==> src/rtl/button_event_decoder_if.sv <==
// rtl/button_event_decoder_if.sv - button level input and decoded event outputs
interface button_event_decoder_if;
  logic btn_level;
  logic press_pulse;
  logic release_pulse;
  logic short_press;
  logic long_press;
  logic double_click;
  logic busy;

  // Drives the button level and observes the events.
  modport master (
    output btn_level,
    input  press_pulse,
    input  release_pulse,
    input  short_press,
    input  long_press,
    input  double_click,
    input  busy
  );

  // The decoder itself.
  modport slave (
    input  btn_level,
    output press_pulse,
    output release_pulse,
    output short_press,
    output long_press,
    output double_click,
    output busy
  );
endinterface

==> src/rtl/button_event_decoder.sv <==
// rtl/button_event_decoder.sv - press/release/short/long/double-click decoder (optional macro BUTTON_DOUBLE_CLICK_EN)
module button_event_decoder #(
  parameter int LONG_PRESS_CYCLES = 1000,
  parameter int DBL_GAP_CYCLES    = 250,
  parameter int CNT_BITS          = 20
) (
  input logic                   clk,
  input logic                   reset,
  button_event_decoder_if.slave bus
);

  localparam logic [CNT_BITS-1:0] LONG_LAST = CNT_BITS'(LONG_PRESS_CYCLES - 1);
`ifdef BUTTON_DOUBLE_CLICK_EN
  localparam logic [CNT_BITS-1:0] GAP_LAST  = CNT_BITS'(DBL_GAP_CYCLES - 1);
`endif

  typedef enum logic [1:0] {
    ST_IDLE,
    ST_PRESSED,
    ST_HOLD
`ifdef BUTTON_DOUBLE_CLICK_EN
    , ST_WAIT_SECOND
`endif
  } state_t;

  state_t              state_q, state_d;
  logic [CNT_BITS-1:0] cnt_q, cnt_d;
  logic                btn_prev_q;
  logic                press_q, press_d;
  logic                release_q, release_d;
  logic                short_q, short_d;
  logic                long_q, long_d;
  logic                busy_q, busy_d;
`ifdef BUTTON_DOUBLE_CLICK_EN
  logic                dbl_q, dbl_d;
`endif

  logic rise;
  logic fall;

  assign rise = bus.btn_level & ~btn_prev_q;
  assign fall = ~bus.btn_level & btn_prev_q;

  // Next-state, counter and event decode; the counter only advances while
  // below the active threshold, so it can never wrap.
  always_comb begin
    state_d   = state_q;
    cnt_d     = cnt_q;
    press_d   = 1'b0;
    release_d = 1'b0;
    short_d   = 1'b0;
    long_d    = 1'b0;
`ifdef BUTTON_DOUBLE_CLICK_EN
    dbl_d     = 1'b0;
`endif
    unique case (state_q)
      ST_IDLE: begin
        if (rise) begin
          press_d = 1'b1;
          cnt_d   = '0;
          state_d = ST_PRESSED;
        end else if (fall) begin
          // Release of a button that was already held when reset ended.
          release_d = 1'b1;
        end
      end
      ST_PRESSED: begin
        // Checking fall first makes a release win over the long threshold.
        if (fall) begin
          release_d = 1'b1;
`ifdef BUTTON_DOUBLE_CLICK_EN
          cnt_d   = '0;
          state_d = ST_WAIT_SECOND;
`else
          short_d = 1'b1;
          state_d = ST_IDLE;
`endif
        end else if (bus.btn_level) begin
          if (cnt_q == LONG_LAST) begin
            long_d  = 1'b1;
            state_d = ST_HOLD;
          end else begin
            cnt_d = cnt_q + 1'b1;
          end
        end
      end
      ST_HOLD: begin
        if (fall) begin
          release_d = 1'b1;
          state_d   = ST_IDLE;
        end
      end
`ifdef BUTTON_DOUBLE_CLICK_EN
      ST_WAIT_SECOND: begin
        // A second press on the expiry edge still counts as a double click.
        if (rise) begin
          press_d = 1'b1;
          dbl_d   = 1'b1;
          state_d = ST_HOLD;
        end else if (!bus.btn_level) begin
          if (cnt_q == GAP_LAST) begin
            short_d = 1'b1;
            state_d = ST_IDLE;
          end else begin
            cnt_d = cnt_q + 1'b1;
          end
        end
      end
`endif
      default: state_d = ST_IDLE;
    endcase
    busy_d = (state_d != ST_IDLE);
  end

  // State, counter and registered outputs; btn_prev tracks the level even in
  // reset so a button held across reset release is not seen as a new press.
  always_ff @(posedge clk) begin
    btn_prev_q <= bus.btn_level;
    if (reset) begin
      state_q   <= ST_IDLE;
      cnt_q     <= '0;
      press_q   <= 1'b0;
      release_q <= 1'b0;
      short_q   <= 1'b0;
      long_q    <= 1'b0;
      busy_q    <= 1'b0;
`ifdef BUTTON_DOUBLE_CLICK_EN
      dbl_q     <= 1'b0;
`endif
    end else begin
      state_q   <= state_d;
      cnt_q     <= cnt_d;
      press_q   <= press_d;
      release_q <= release_d;
      short_q   <= short_d;
      long_q    <= long_d;
      busy_q    <= busy_d;
`ifdef BUTTON_DOUBLE_CLICK_EN
      dbl_q     <= dbl_d;
`endif
    end
  end

  assign bus.press_pulse   = press_q;
  assign bus.release_pulse = release_q;
  assign bus.short_press   = short_q;
  assign bus.long_press    = long_q;
  assign bus.busy          = busy_q;
`ifdef BUTTON_DOUBLE_CLICK_EN
  assign bus.double_click  = dbl_q;
`else
  assign bus.double_click  = 1'b0;
`endif

endmodule

==> src/flat_wrapper.sv <==
// flat-port wrapper written by rule: the top's interface ports become plain ports
module button_event_decoder_flat 
#(
  parameter int LONG_PRESS_CYCLES = 1000,
  parameter int DBL_GAP_CYCLES    = 250,
  parameter int CNT_BITS          = 20
)
  (clk, reset, bus_btn_level, bus_press_pulse, bus_release_pulse, bus_short_press, bus_long_press, bus_double_click, bus_busy);
  button_event_decoder_if bus_i ();
  input logic clk;
  input logic reset;
  input wire logic [$bits(bus_i.btn_level)-1:0] bus_btn_level;
  output wire logic [$bits(bus_i.press_pulse)-1:0] bus_press_pulse;
  output wire logic [$bits(bus_i.release_pulse)-1:0] bus_release_pulse;
  output wire logic [$bits(bus_i.short_press)-1:0] bus_short_press;
  output wire logic [$bits(bus_i.long_press)-1:0] bus_long_press;
  output wire logic [$bits(bus_i.double_click)-1:0] bus_double_click;
  output wire logic [$bits(bus_i.busy)-1:0] bus_busy;
  assign bus_i.btn_level = bus_btn_level;
  assign bus_press_pulse = bus_i.press_pulse;
  assign bus_release_pulse = bus_i.release_pulse;
  assign bus_short_press = bus_i.short_press;
  assign bus_long_press = bus_i.long_press;
  assign bus_double_click = bus_i.double_click;
  assign bus_busy = bus_i.busy;
  button_event_decoder #(.LONG_PRESS_CYCLES(LONG_PRESS_CYCLES), .DBL_GAP_CYCLES(DBL_GAP_CYCLES), .CNT_BITS(CNT_BITS)) u_core (.clk(clk), .reset(reset), .bus(bus_i));
endmodule
==> config.mk <==
export PLATFORM = asap7
export DESIGN_NAME = button_event_decoder_flat
export DESIGN_NICKNAME = d
export VERILOG_FILES = /design/src/rtl/button_event_decoder_if.sv /design/src/rtl/button_event_decoder.sv /design/src/flat_wrapper.sv
export SDC_FILE = /design/constraint.sdc
export NUM_CORES = 1
export LEC_CHECK = 0
export ABC_CLOCK_PERIOD_IN_PS = 400
export BUFFER_PORTS_ARGS = -buffer_cell BUFx2_ASAP7_75t_R
export CORE_UTILIZATION = 50
export CORNER = WC
export CTS_CLUSTER_SIZE = 25
export DETAILED_ROUTE_END_ITERATION = 12
export PLACE_DENSITY = 0.72
export SYNTH_ARGS = -nofsm -noshare
export SYNTH_HDL_FRONTEND = slang
export SYNTH_SLANG_ARGS = --single-unit
==> constraint.sdc <==
# times in ps, capacitances in fF
create_clock -name clk -period 400 [get_ports clk]
set_clock_uncertainty 5 [all_clocks]
set_input_delay 20 -clock clk [delete_from_list [all_inputs] [get_ports clk]]
set_output_delay 20 -clock clk [all_outputs]
set_load 1 [all_outputs]
After elaboration in Yosys (flattened, before gate mapping)
Index checks and enable logic that the tools add are counted.
- bits in registers: 28
- bits of input ports: 3
- output and inout port bits: 6
- word-level logic and storage cells: 46
- $add $sub $neg: 1
- eq/ne operators: 7
- mux-type cells: 16
- bitwise operators: 6
- reduce and logical (&&, ||, !) cells: 8
- operator list (cell ; count):
    $mux 20 ; 4
    $pmux 20 s2 ; 1
    $add 20x1->20 const B ; 1
    $eq 20x10->1 const B ; 1
    $mux 2 ; 5
    $ne 2x2->1 const B ; 3
    $pmux 2 s3 ; 1
    $reduce_or 2->1 ; 3
    $reduce_and 5->1 ; 1
    $mux 1 ; 4
    $not 1->1 ; 4
    $reduce_bool 2->1 ; 2
    $reduce_or 4->1 ; 1
    $and 1x1->1 ; 2
    $eq 2x1->1 const B ; 1
    $eq 2x2->1 const B ; 1
    $logic_not 2->1 ; 1
    $ne 2x1->1 const B ; 1
    $pmux 1 s2 ; 1

Logic depth before layout (Yosys ltp)
Gate-level depths: netlist of the first run.
- word-level depth: 6
- gate-level depth with buffers: 7
- depth with buffers taken out: 5

Least setup slack after synthesis of the first run
OpenSTA, ideal clock, no wires.
- path type: reg-to-reg
- start point: register u_core.cnt_q[0]
- end point: register u_core.cnt_q[4]
- setup time: 28.2 ps
- arrival time: 428.6 ps
- data required time: 366.8 ps
- path slack: -61.8 ps
- stages on the path, launching flop included: 7
- period minus slack after synthesis: 461.8 ps
- cell sequence: DFFHQNx1 -> OR3x1 -> OR5x1 -> OAI21x1 -> BUFx6f -> OA211x2 -> OA21x2
- cells in the longest elaborated chain, start to end: 5
- elaborated cells between the ends (all ways): 8
- classes of those cells: add/sub: 1; eq/ne: 2; mux: 4; reduce/logical: 1
- RTL lines (element ; line ; text):
    from (decl) ; button_event_decoder.sv:27 ; logic [CNT_BITS-1:0] cnt_q, cnt_d;
    from (signal assigned) ; button_event_decoder.sv:132 ; cnt_q <= cnt_d;
    $add 20x1->20 ; button_event_decoder.sv:83 ; cnt_d = cnt_q + 1'b1;
    $mux 20 ; button_event_decoder.sv:79 ; if (cnt_q == LONG_LAST) begin
    $mux 20 ; button_event_decoder.sv:78 ; end else if (bus.btn_level) begin
    $mux 20 ; button_event_decoder.sv:69 ; if (fall) begin
    $pmux 20 s2 ; button_event_decoder.sv:56 ; unique case (state_q)
Parallel ways exist; a longest one is shown, timed or not. The select of a mux whose other input is x is not followed.
A chain may end at the register's enable or synchronous reset.

Worst setup path in the final report of the first run
- start point: register u_core.cnt_q[9]
- end point: register u_core.cnt_q[18]
The elaborated chain is that of the path after synthesis.

==> results_dict.tcl, run 1 <==
set metrics [dict create \
    vias_per_cell 6.75 \
    fp.dieH_um 8.89 \
    pwr-share-seq 0.607 \
    p_int_mw 0.0802 \
    final_nets 270 \
    setup_violations 21 \
    finalWirelength_um 513 \
    syn_inst 200 \
    outcome "complete, but fails checks" \
    worst_pin_slew_ps 103 \
    n_fill_cell 247 \
    hold_path_class "in -> reg" \
    ys_ff_latch 28 \
    synth.yosys.seq_area_share 0.344 \
    cts_inserted_buffers 3 \
    reg2regPathDepth 7 \
    routed-via-count 2132 \
    slew_viol_final 0 \
    grt_use_total 0.0813 \
    cts-root-buf "BUFx2" \
    power_leakage_nw 416 \
    first_pass_iters 2 \
    drt_iter0_markers 27 \
    worstPathMaxFanout 4 \
    finalSetupTns_ps -657 \
    ir_drop_mv 1.17 \
    grt_pass1_wl_um 827 \
    end_kind "flip-flop" \
    p_switching_mw 0.0291 \
    drc 0 \
    mostFrequentLayoutCell "BUFx2" \
    synth_area_um2 23.8 \
    hold-path-cell-count 4 \
    syn2layout_area_growth_pct 27.5 \
    first_global_vias 1933 \
    clk_pin_slew_worst_paths_ps 78 \
    hold_viol_final 0 \
    stdcell_count 316 \
    synthDistinctLibCells 28 \
    antenna_cells 0 \
    io_pins 9 \
    grt_max_degree 32 \
    critPathLaunchType "flip-flop" \
    min_period_over_period 1.12 \
    cts.sinks 28 \
    p_per_area_nw_per_um2 3620 \
    max_freq_mhz 2240 \
    rows 25 \
    cts_tree "done" \
    violations "setup timing" \
    die_area_um2 79.1 \
    power_frac_comb 0.142 \
    drive_above_1_share 0.455 \
    max_cap_violations 0 \
    cts_buffer_depth 2 \
    place_congestion 0.558 \
    core_um2 46.3 \
    grt_overflow 0 \
    yosys_warnings 1 \
    syn_avg_cell_area_um2 0.119 \
    die_w_um 8.89 \
    switching_share 0.265 \
    insertion_delay_ps 80 \
    critPathRequiredTime_ps 481 \
    final_cell_mix "60 x BUFx2, 31 x INVx1, 28 x DFFHQNx1, 17 x BUFx3" \
    period_minus_slack_ps 446 \
    pwr-share-clk 0.252 \
    cts.htree.levels 1 \
    cp_data_arrival_time_ps 527 \
    rsz0062_at_grt "yes" \
    portBuffers 7 \
    dp_cells 291 \
    wl_per_cell_um 1.62 \
    wl_m4_um 47 \
    antenna_left 0 \
    dp_hpwl_um 371 \
    m2Wirelength_um 186 \
    dr_wl_m3_um 268 \
    setup_ws_ps -46.0 \
    maxSlewHeadroom 0.679 \
    synth_fp_nets 203 \
    start_util 0.513 \
    crit_type "reg -> reg" \
]
## cells in the mapped netlist
library cell  number  area [um^2]
AND2x2             2        0.175
AND3x1            13         1.14
AND4x1             4        0.408
AND5x1             5        0.583
AO21x1            10        0.875
AO31x2             1        0.233
AO32x1             2        0.233
AOI211x1           1        0.175
AOI21x1            9         1.05
BUFx2              9        0.656
BUFx3              3        0.262
BUFx6f             2        0.292
DFFHQNx1          28         8.16
INVx1             31         1.36
NAND2x1            7        0.612
NAND3x1            2        0.321
NOR2x1             5        0.437
NOR3x1             1        0.160
OA211x2           13         1.52
OA21x2            12         1.22
OAI21x1            3        0.350
OR2x2              8        0.700
OR3x1             12         1.05
OR4x1             10         1.02
OR4x2              2        0.233
OR5x1              2        0.233
OR5x2              2        0.262
TIELOx1            1       0.0437
## path summary, 6_finish.rpt
| check | slack (ps) | to | startpoint |
|---|---|---|---|
| min | 13 | u_core.bus.press_pulse | reset |
| max reg2reg | -46 | u_core.cnt_q[18] | u_core.cnt_q[9] |
| min reg2reg | 112 | u_core.cnt_q[13] | u_core.cnt_q[13] |
| max | -46 | u_core.cnt_q[18] | u_core.cnt_q[9] |
## power groups by stage
stage,Combinational [mW],Clock [mW],Sequential [mW]
final,0.0155,0.0276,0.0666
after global routing,0.0161,0.0295,0.0667
after CTS,0.0152,0.0281,0.0666
after detailed placement,0.0136,0,0.0692
after global placement,0.0134,0,0.0692
after floorplan,0.0109,0,0.0694
## timing repair
action | CTS | global route
setup endpoints to repair | 21 | 22
pin swaps | 10 | 17
endpoints found under the hold margin | 7 | 0
hold buffers | 5 | 0
setup buffers | 12 | 3
gates cloned | 1 | 0
resized for setup | 3 | 5
## layout make-up
type                            instances  area, um^2  share of cell area
Sequential cell                        28        8.16               0.269
Tie cell                                1      0.0437             0.00144
Tap cell                               50        1.46              0.0481
Clock inverter                          1      0.0729             0.00241
Clock buffer                            3       0.219             0.00722
Inverter                               31        1.36              0.0448
Timing Repair Buffer                   76        5.93               0.196
Multi-Input combinational cell        126        13.0               0.431
## flip-flops by register name, summed over array words and instances (netlist names)
name	cells
u_core.cnt_q	20
u_core.bus.release_pulse	1
u_core.btn_prev_q	1
u_core.bus.short_press	1
u_core.bus.busy	1
u_core.bus.press_pulse	1
u_core.state_q	2
u_core.bus.long_press	1
## per-layer routing
layer  track usage  share of wire
M4          0.0190          0.092
M2           0.176           0.36
M5          0.0194          0.023
M3           0.176           0.52
M7               0              0
M6               0              0
## cells by family after synthesis
group,Yosys count,synth area share
AOI/OAI and AO/OA,51,0.238
buffers and inverters,45,0.108
DFF,28,0.344
other,1,0.00184
and+or+nand+nor,75,0.309
## worst max-delay path: stages, from the launching register on
cell	delay, ps
DFFHQNx1	98
BUFx3	37
OR4x2	71
OR3x1	62
OR4x1	69
BUFx3	33
OA211x2	49
OA21x2	29
## through the flow
step	worst slack (ps)	util	hold slack, ps	power, mW	area, um^2
floorplan	-60.5	-	-1.02	0.0802	23.8
detailed placement	-44.6	0.611	38.3	0.0828	28.3
finish	-46.0	0.654	12.9	0.110	30.3
global placement	-42.2	0.611	37.3	0.0826	28.3
global route	-52.2	0.654	9.86	0.112	30.3
CTS	-52.2	0.648	6.59	0.110	30.0
(Power assumes the default switching activity.)
==> inputs of run 2 (changes only) <==
CORE_UTILIZATION = 45   (was 50)
PLACE_DENSITY = 0.66   (was 0.72)
==> run 2 against run 1 <==
Compared with the run above: the flow still finishes with violations (setup timing); register-to-register slack better by 16 ps; clock-buffer cell count up 1; die area up 8.6%; non-clock buffer count down 4; core utilization down 6.1 points; highest routed layer unchanged.
==> results_dict.tcl, run 2 (same netlist as run 1, synthesis figures left out) <==
set metrics [dict create \
    die_area_um2 85.9 \
    fp.dieH_um 9.27 \
    worst_pin_slew_ps 135 \
    insertion_delay_ps 78 \
    slowest_stage "DFFHQNx1" \
    setup_violations 22 \
    cts-root-buf "BUFx2" \
    cts_buffer_depth 2 \
    critPathRequiredTime_ps 454 \
    slew_viol_final 0 \
    maxSlewHeadroom 0.579 \
    max_freq_mhz 2330 \
    violations "setup timing" \
    antenna_cells 0 \
    start_util 0.468 \
    antenna_left 0 \
    cp_data_arrival_time_ps 484 \
    finalWirelength_um 486 \
    fin_total_pwr_mw 0.110 \
    drive_above_1_share 0.447 \
    grt_pass1_wl_um 800 \
    stdcell_count 314 \
    clk_pin_slew_worst_paths_ps 74 \
    r2r-start "u_core.cnt_q[9]" \
    setup_ws_ps -30.0 \
    cts_tree "done" \
    max_stage_delay_ps 104 \
    hold_viol_final 0 \
    hold_path_class "in -> reg" \
    rows 26 \
    hold-path-cell-count 4 \
    cts.htree.levels 1 \
    crit_type "reg -> reg" \
    utilization 0.593 \
    finalSetupTns_ps -447 \
    final_cell_mix "61 x BUFx2, 31 x INVx1, 28 x DFFHQNx1, 13 x AND3x1, 13 x OA211x2" \
    die_w_um 9.27 \
    dp_cells 292 \
    reg.largest.list "u_core.cnt_q (20), u_core.state_q (2)" \
    first_global_vias 1845 \
    mostFrequentLayoutCell "BUFx2" \
    final_nets 266 \
    regMostFlops "u_core.cnt_q" \
    first_pass_iters 2 \
    regToRegSetupSlack_ps -30 \
    end_kind "flip-flop" \
    grt_use_total 0.0698 \
    outcome "complete, but fails checks" \
    whs_endpoint "u_core.cnt_q[10]" \
    drt_iter0_markers 24 \
    io_pins 9 \
    place_congestion 0.510 \
    p_per_area_nw_per_um2 3660 \
    core_um2 50.8 \
    largest_reg_flops 20 \
    critPathLaunchType "flip-flop" \
    routed-via-count 2042 \
    ir_drop_mv 1.02 \
    period_minus_slack_ps 430 \
    crit_chain "OR4x1, OR5x1, OAI21x1, BUFx6f, OA211x2, OA21x2" \
    vias_per_cell 6.50 \
    worstHoldStart "reset" \
    dp_hpwl_um 361 \
    reg2reg_to "u_core.cnt_q[15]" \
    max_cap_violations 0 \
    portBuffers 7 \
    min_period_over_period 1.07 \
    syn2layout_area_growth_pct 26.8 \
    power_leakage_nw 411 \
    reg2regPathDepth 6 \
    cts.sinks 28 \
    grt_max_degree 32 \
    drc 0 \
    grt_overflow 0 \
    cts_inserted_buffers 3 \
    rsz0062_at_grt "yes" \
    wl_per_cell_um 1.55 \
    worstPathMaxFanout 12 \
]
## run 2: critical path: cells and delay by family (launching register included)
family	cells	cell delay [ps]
flip-flops	1	104
AO/OA/AOI/OAI	3	109
AND/OR/NAND/NOR	2	150
buffers and inverters	1	41
## run 2: worst max path at each step
stage                     startpoint               end
global route        u_core.cnt_q[10]  u_core.cnt_q[19]
CTS                 u_core.cnt_q[10]  u_core.cnt_q[19]
detailed placement  u_core.cnt_q[10]  u_core.cnt_q[19]
global placement    u_core.cnt_q[10]  u_core.cnt_q[19]
finish               u_core.cnt_q[9]  u_core.cnt_q[15]
floorplan            u_core.cnt_q[9]  u_core.cnt_q[18]
## run 2: power by group
part	switching (mW)	internal, mW	total, mW	leakage, nW
logic	0.00757	0.00676	0.0147	334
clock network	0.0195	0.00964	0.0292	4.71
registers	0.000529	0.0659	0.0665	71.8
total	0.0276	0.0823	0.110	411
## run 2: layer usage
| metal | vias to the layer above | track usage | routed length [um] |
|---|---|---|---|
| M1 | 833 | - | - |
| M2 | 1077 | 0.159 | 182 |
| M3 | 124 | 0.147 | 246 |
| M4 | 8 | 0.0146 | 48 |
| M5 | 0 | 0.0158 | 8 |
| M6 | 0 | 0 | 0 |
| M7 | - | 0 | 0 |
## run 2: per-stage QoR
| stage | cell area (um^2) | hold WS (ps) | setup slack [ps] |
|---|---|---|---|
| floorplan | 23.8 | -1.02 | -60.5 |
| global placement | 28.3 | 37.3 | -23.8 |
| detailed placement | 28.3 | 38.2 | -29.9 |
| CTS | 29.5 | 3.53 | -27.6 |
| global route | 30.1 | 4.19 | -34.2 |
| finish | 30.1 | 4.11 | -30.0 |
## run 2: timing repair
item                                    in CTS  in global routing
hold buffers                                 4                  0
resized for setup                            3                  2
pin swaps                                    7                  6
setup buffers                                6                  8
hold endpoints to repair                     8                  0
endpoints found under the setup margin      21                 22
## run 2: final cells by class
class	instances	area [um^2]
multi-input combinational	126	13.0
tie	1	0.0437
clock buffer	4	0.335
sequential	28	8.16
inverter	31	1.36
fill	272	20.7
timing repair buffer	72	5.66
tap	52	1.52
==> inputs of run 3 (changes only) <==
CTS_CLUSTER_SIZE = not set   (was 25)
SETUP_SLACK_MARGIN = 20.0   (was not set)
==> run 3 against run 2 <==
Compared with the run above: clock power shrank 5%; the run ends with hold timing, setup timing unresolved; critical endpoint is now u_core.cnt_q[2]; fmax fell by 3.8%; design area shrank 1.2%; sequential power about the same.
==> results_dict.tcl, run 3 (same netlist as run 1, synthesis figures left out) <==
set metrics [dict create \
    grt_max_degree 21 \
    wl_m4_um 40 \
    io_pins 9 \
    critPathTopFamily "simple AND/OR/NAND/NOR gates" \
    final_nets 263 \
    m2Wirelength_um 176 \
    min_period_over_period 1.12 \
    end_kind "flip-flop" \
    p_per_area_nw_per_um2 3670 \
    slew_viol_final 0 \
    critPathLaunchType "flip-flop" \
    routed-via-count 2022 \
    critPathBufInv 1 \
    power_leakage_nw 401 \
    outcome "complete, but fails checks" \
    dr_wl_m3_um 248 \
    reg.largest.list "u_core.cnt_q (20), u_core.state_q (2)" \
    holdWs_ps -0.0269 \
    dp_hpwl_um 359 \
    slowest_stage "DFFHQNx1" \
    critPathRequiredTime_ps 456 \
    grt_overflow 0 \
    period_minus_slack_ps 447 \
    rsz0062_at_grt "yes" \
    cp_data_arrival_time_ps 503 \
    crit_type "reg -> reg" \
    cts_buffer_depth 2 \
    fin_total_pwr_mw 0.109 \
    place_ws_ps -42.9 \
    first_pass_iters 3 \
    place_congestion 0.502 \
    setup_violations 22 \
    antenna_cells 0 \
    syn2layout_area_growth_pct 25.2 \
    vias_per_cell 6.50 \
    fp.dieH_um 9.27 \
    cts.sinks 28 \
    final_cell_mix "59 x BUFx2, 31 x INVx1, 28 x DFFHQNx1, 13 x AND3x1, 13 x OA211x2" \
    cts.htree.levels 1 \
    hold_viol_final 1 \
    regMostFlops "u_core.cnt_q" \
    maxSlewHeadroom 0.683 \
    grt_use_total 0.0700 \
    max_stage_delay_ps 111 \
    largest_reg_flops 20 \
    max_freq_mhz 2240 \
    max_cap_violations 0 \
    cts_tree "done" \
    utilization 0.586 \
    start_util 0.468 \
    wl_per_cell_um 1.53 \
    finalWirelength_um 476 \
    setup_ws_ps -47.0 \
    antenna_left 0 \
    die_area_um2 85.9 \
    die_w_um 9.27 \
    crit_chain "OR4x1, OR5x1, OAI21x1, BUFx6f, AO21x1, AND3x1" \
    hold_path_class "in -> reg" \
    insertion_delay_ps 80 \
    first_global_vias 1893 \
    drt_iter0_markers 44 \
    cts_inserted_buffers 3 \
    cts-root-buf "BUFx2" \
    dp_cells 291 \
    drive_above_1_share 0.436 \
    stdcell_count 311 \
    violations "hold timing, setup timing" \
    portBuffers 7 \
    worst_pin_slew_ps 101 \
    clk_pin_slew_worst_paths_ps 77 \
    ir_drop_mv 1.13 \
    drc 0 \
    grt_pass1_wl_um 807 \
    core_um2 50.8 \
    worstPathMaxFanout 13 \
    rows 26 \
    mostFrequentLayoutCell "BUFx2" \
]
-- run 3: cell count changes in the layout (fill, tap and decap cells not counted) --
cell    delta
BUFx2      -2
BUFx4f     -1
BUFx5      -1
INVx3      +1
NOR2x1     +1
NOR2x2     -1
-- run 3: per-stage QoR --
stage	hold slack, ps	instance area [um^2]	TNS (ps)
after detailed placement	38.0	28.1	-672
final	-0.0269	29.8	-771
after global placement	37.1	28.1	-487
after floorplan	-1.02	23.8	-894
after global routing	0.0812	29.8	-876
after CTS	0.405	29.5	-627
-- run 3: worst paths after layout --
kind	from	end	slack, ps	depth (start not counted)
setup / recovery	u_core.cnt_q[9]	u_core.cnt_q[2]	-47	6
setup reg to reg	u_core.cnt_q[9]	u_core.cnt_q[2]	-47	6
hold reg to reg	u_core.cnt_q[7]	u_core.cnt_q[7]	106	2
hold / removal	reset	u_core.cnt_q[10]	-0.03	4
-- run 3: worst reg2reg max path: cells and delay by family, from the launching register on --
kind	cells	stage delay (ps)
and+or+nand+nor	3	192
AOI/OAI and AO/OA	2	77
buffers and inverters	1	44
DFF	1	111
-- run 3: power breakdown --
group	leakage, nW	switching [mW]	internal [mW]
Sequential	71.8	0.000517	0.0659
Combinational	326	0.00776	0.00693
Clock	3.89	0.0205	0.00708
-- run 3: area by class of cell --
| type | count | area [um^2] |
|---|---|---|
| inverter | 31 | 1.36 |
| fill | 296 | 21.0 |
| multi-input combinational | 126 | 13.0 |
| sequential | 28 | 8.16 |
| clock inverter | 1 | 0.0729 |
| tap | 52 | 1.52 |
| timing repair buffer | 69 | 5.39 |
| tie | 1 | 0.0437 |
| clock buffer | 3 | 0.219 |
-- run 3: timing repair --
action                                 CTS  global route
pin swaps                               10             2
endpoints found under the hold margin    8             0
setup endpoints to repair               23            23
gates resized for setup                  5             0
setup buffers                            9             3
hold buffers                             4             0
-- run 3: per-layer routing --
metal,GRT usage,share of wire,vias up
M7,0,0,-
M6,0,0,0
M5,0.0168,0.021,0
M4,0.0151,0.084,10
M3,0.148,0.52,120
M2,0.156,0.37,1065
M1,-,-,827
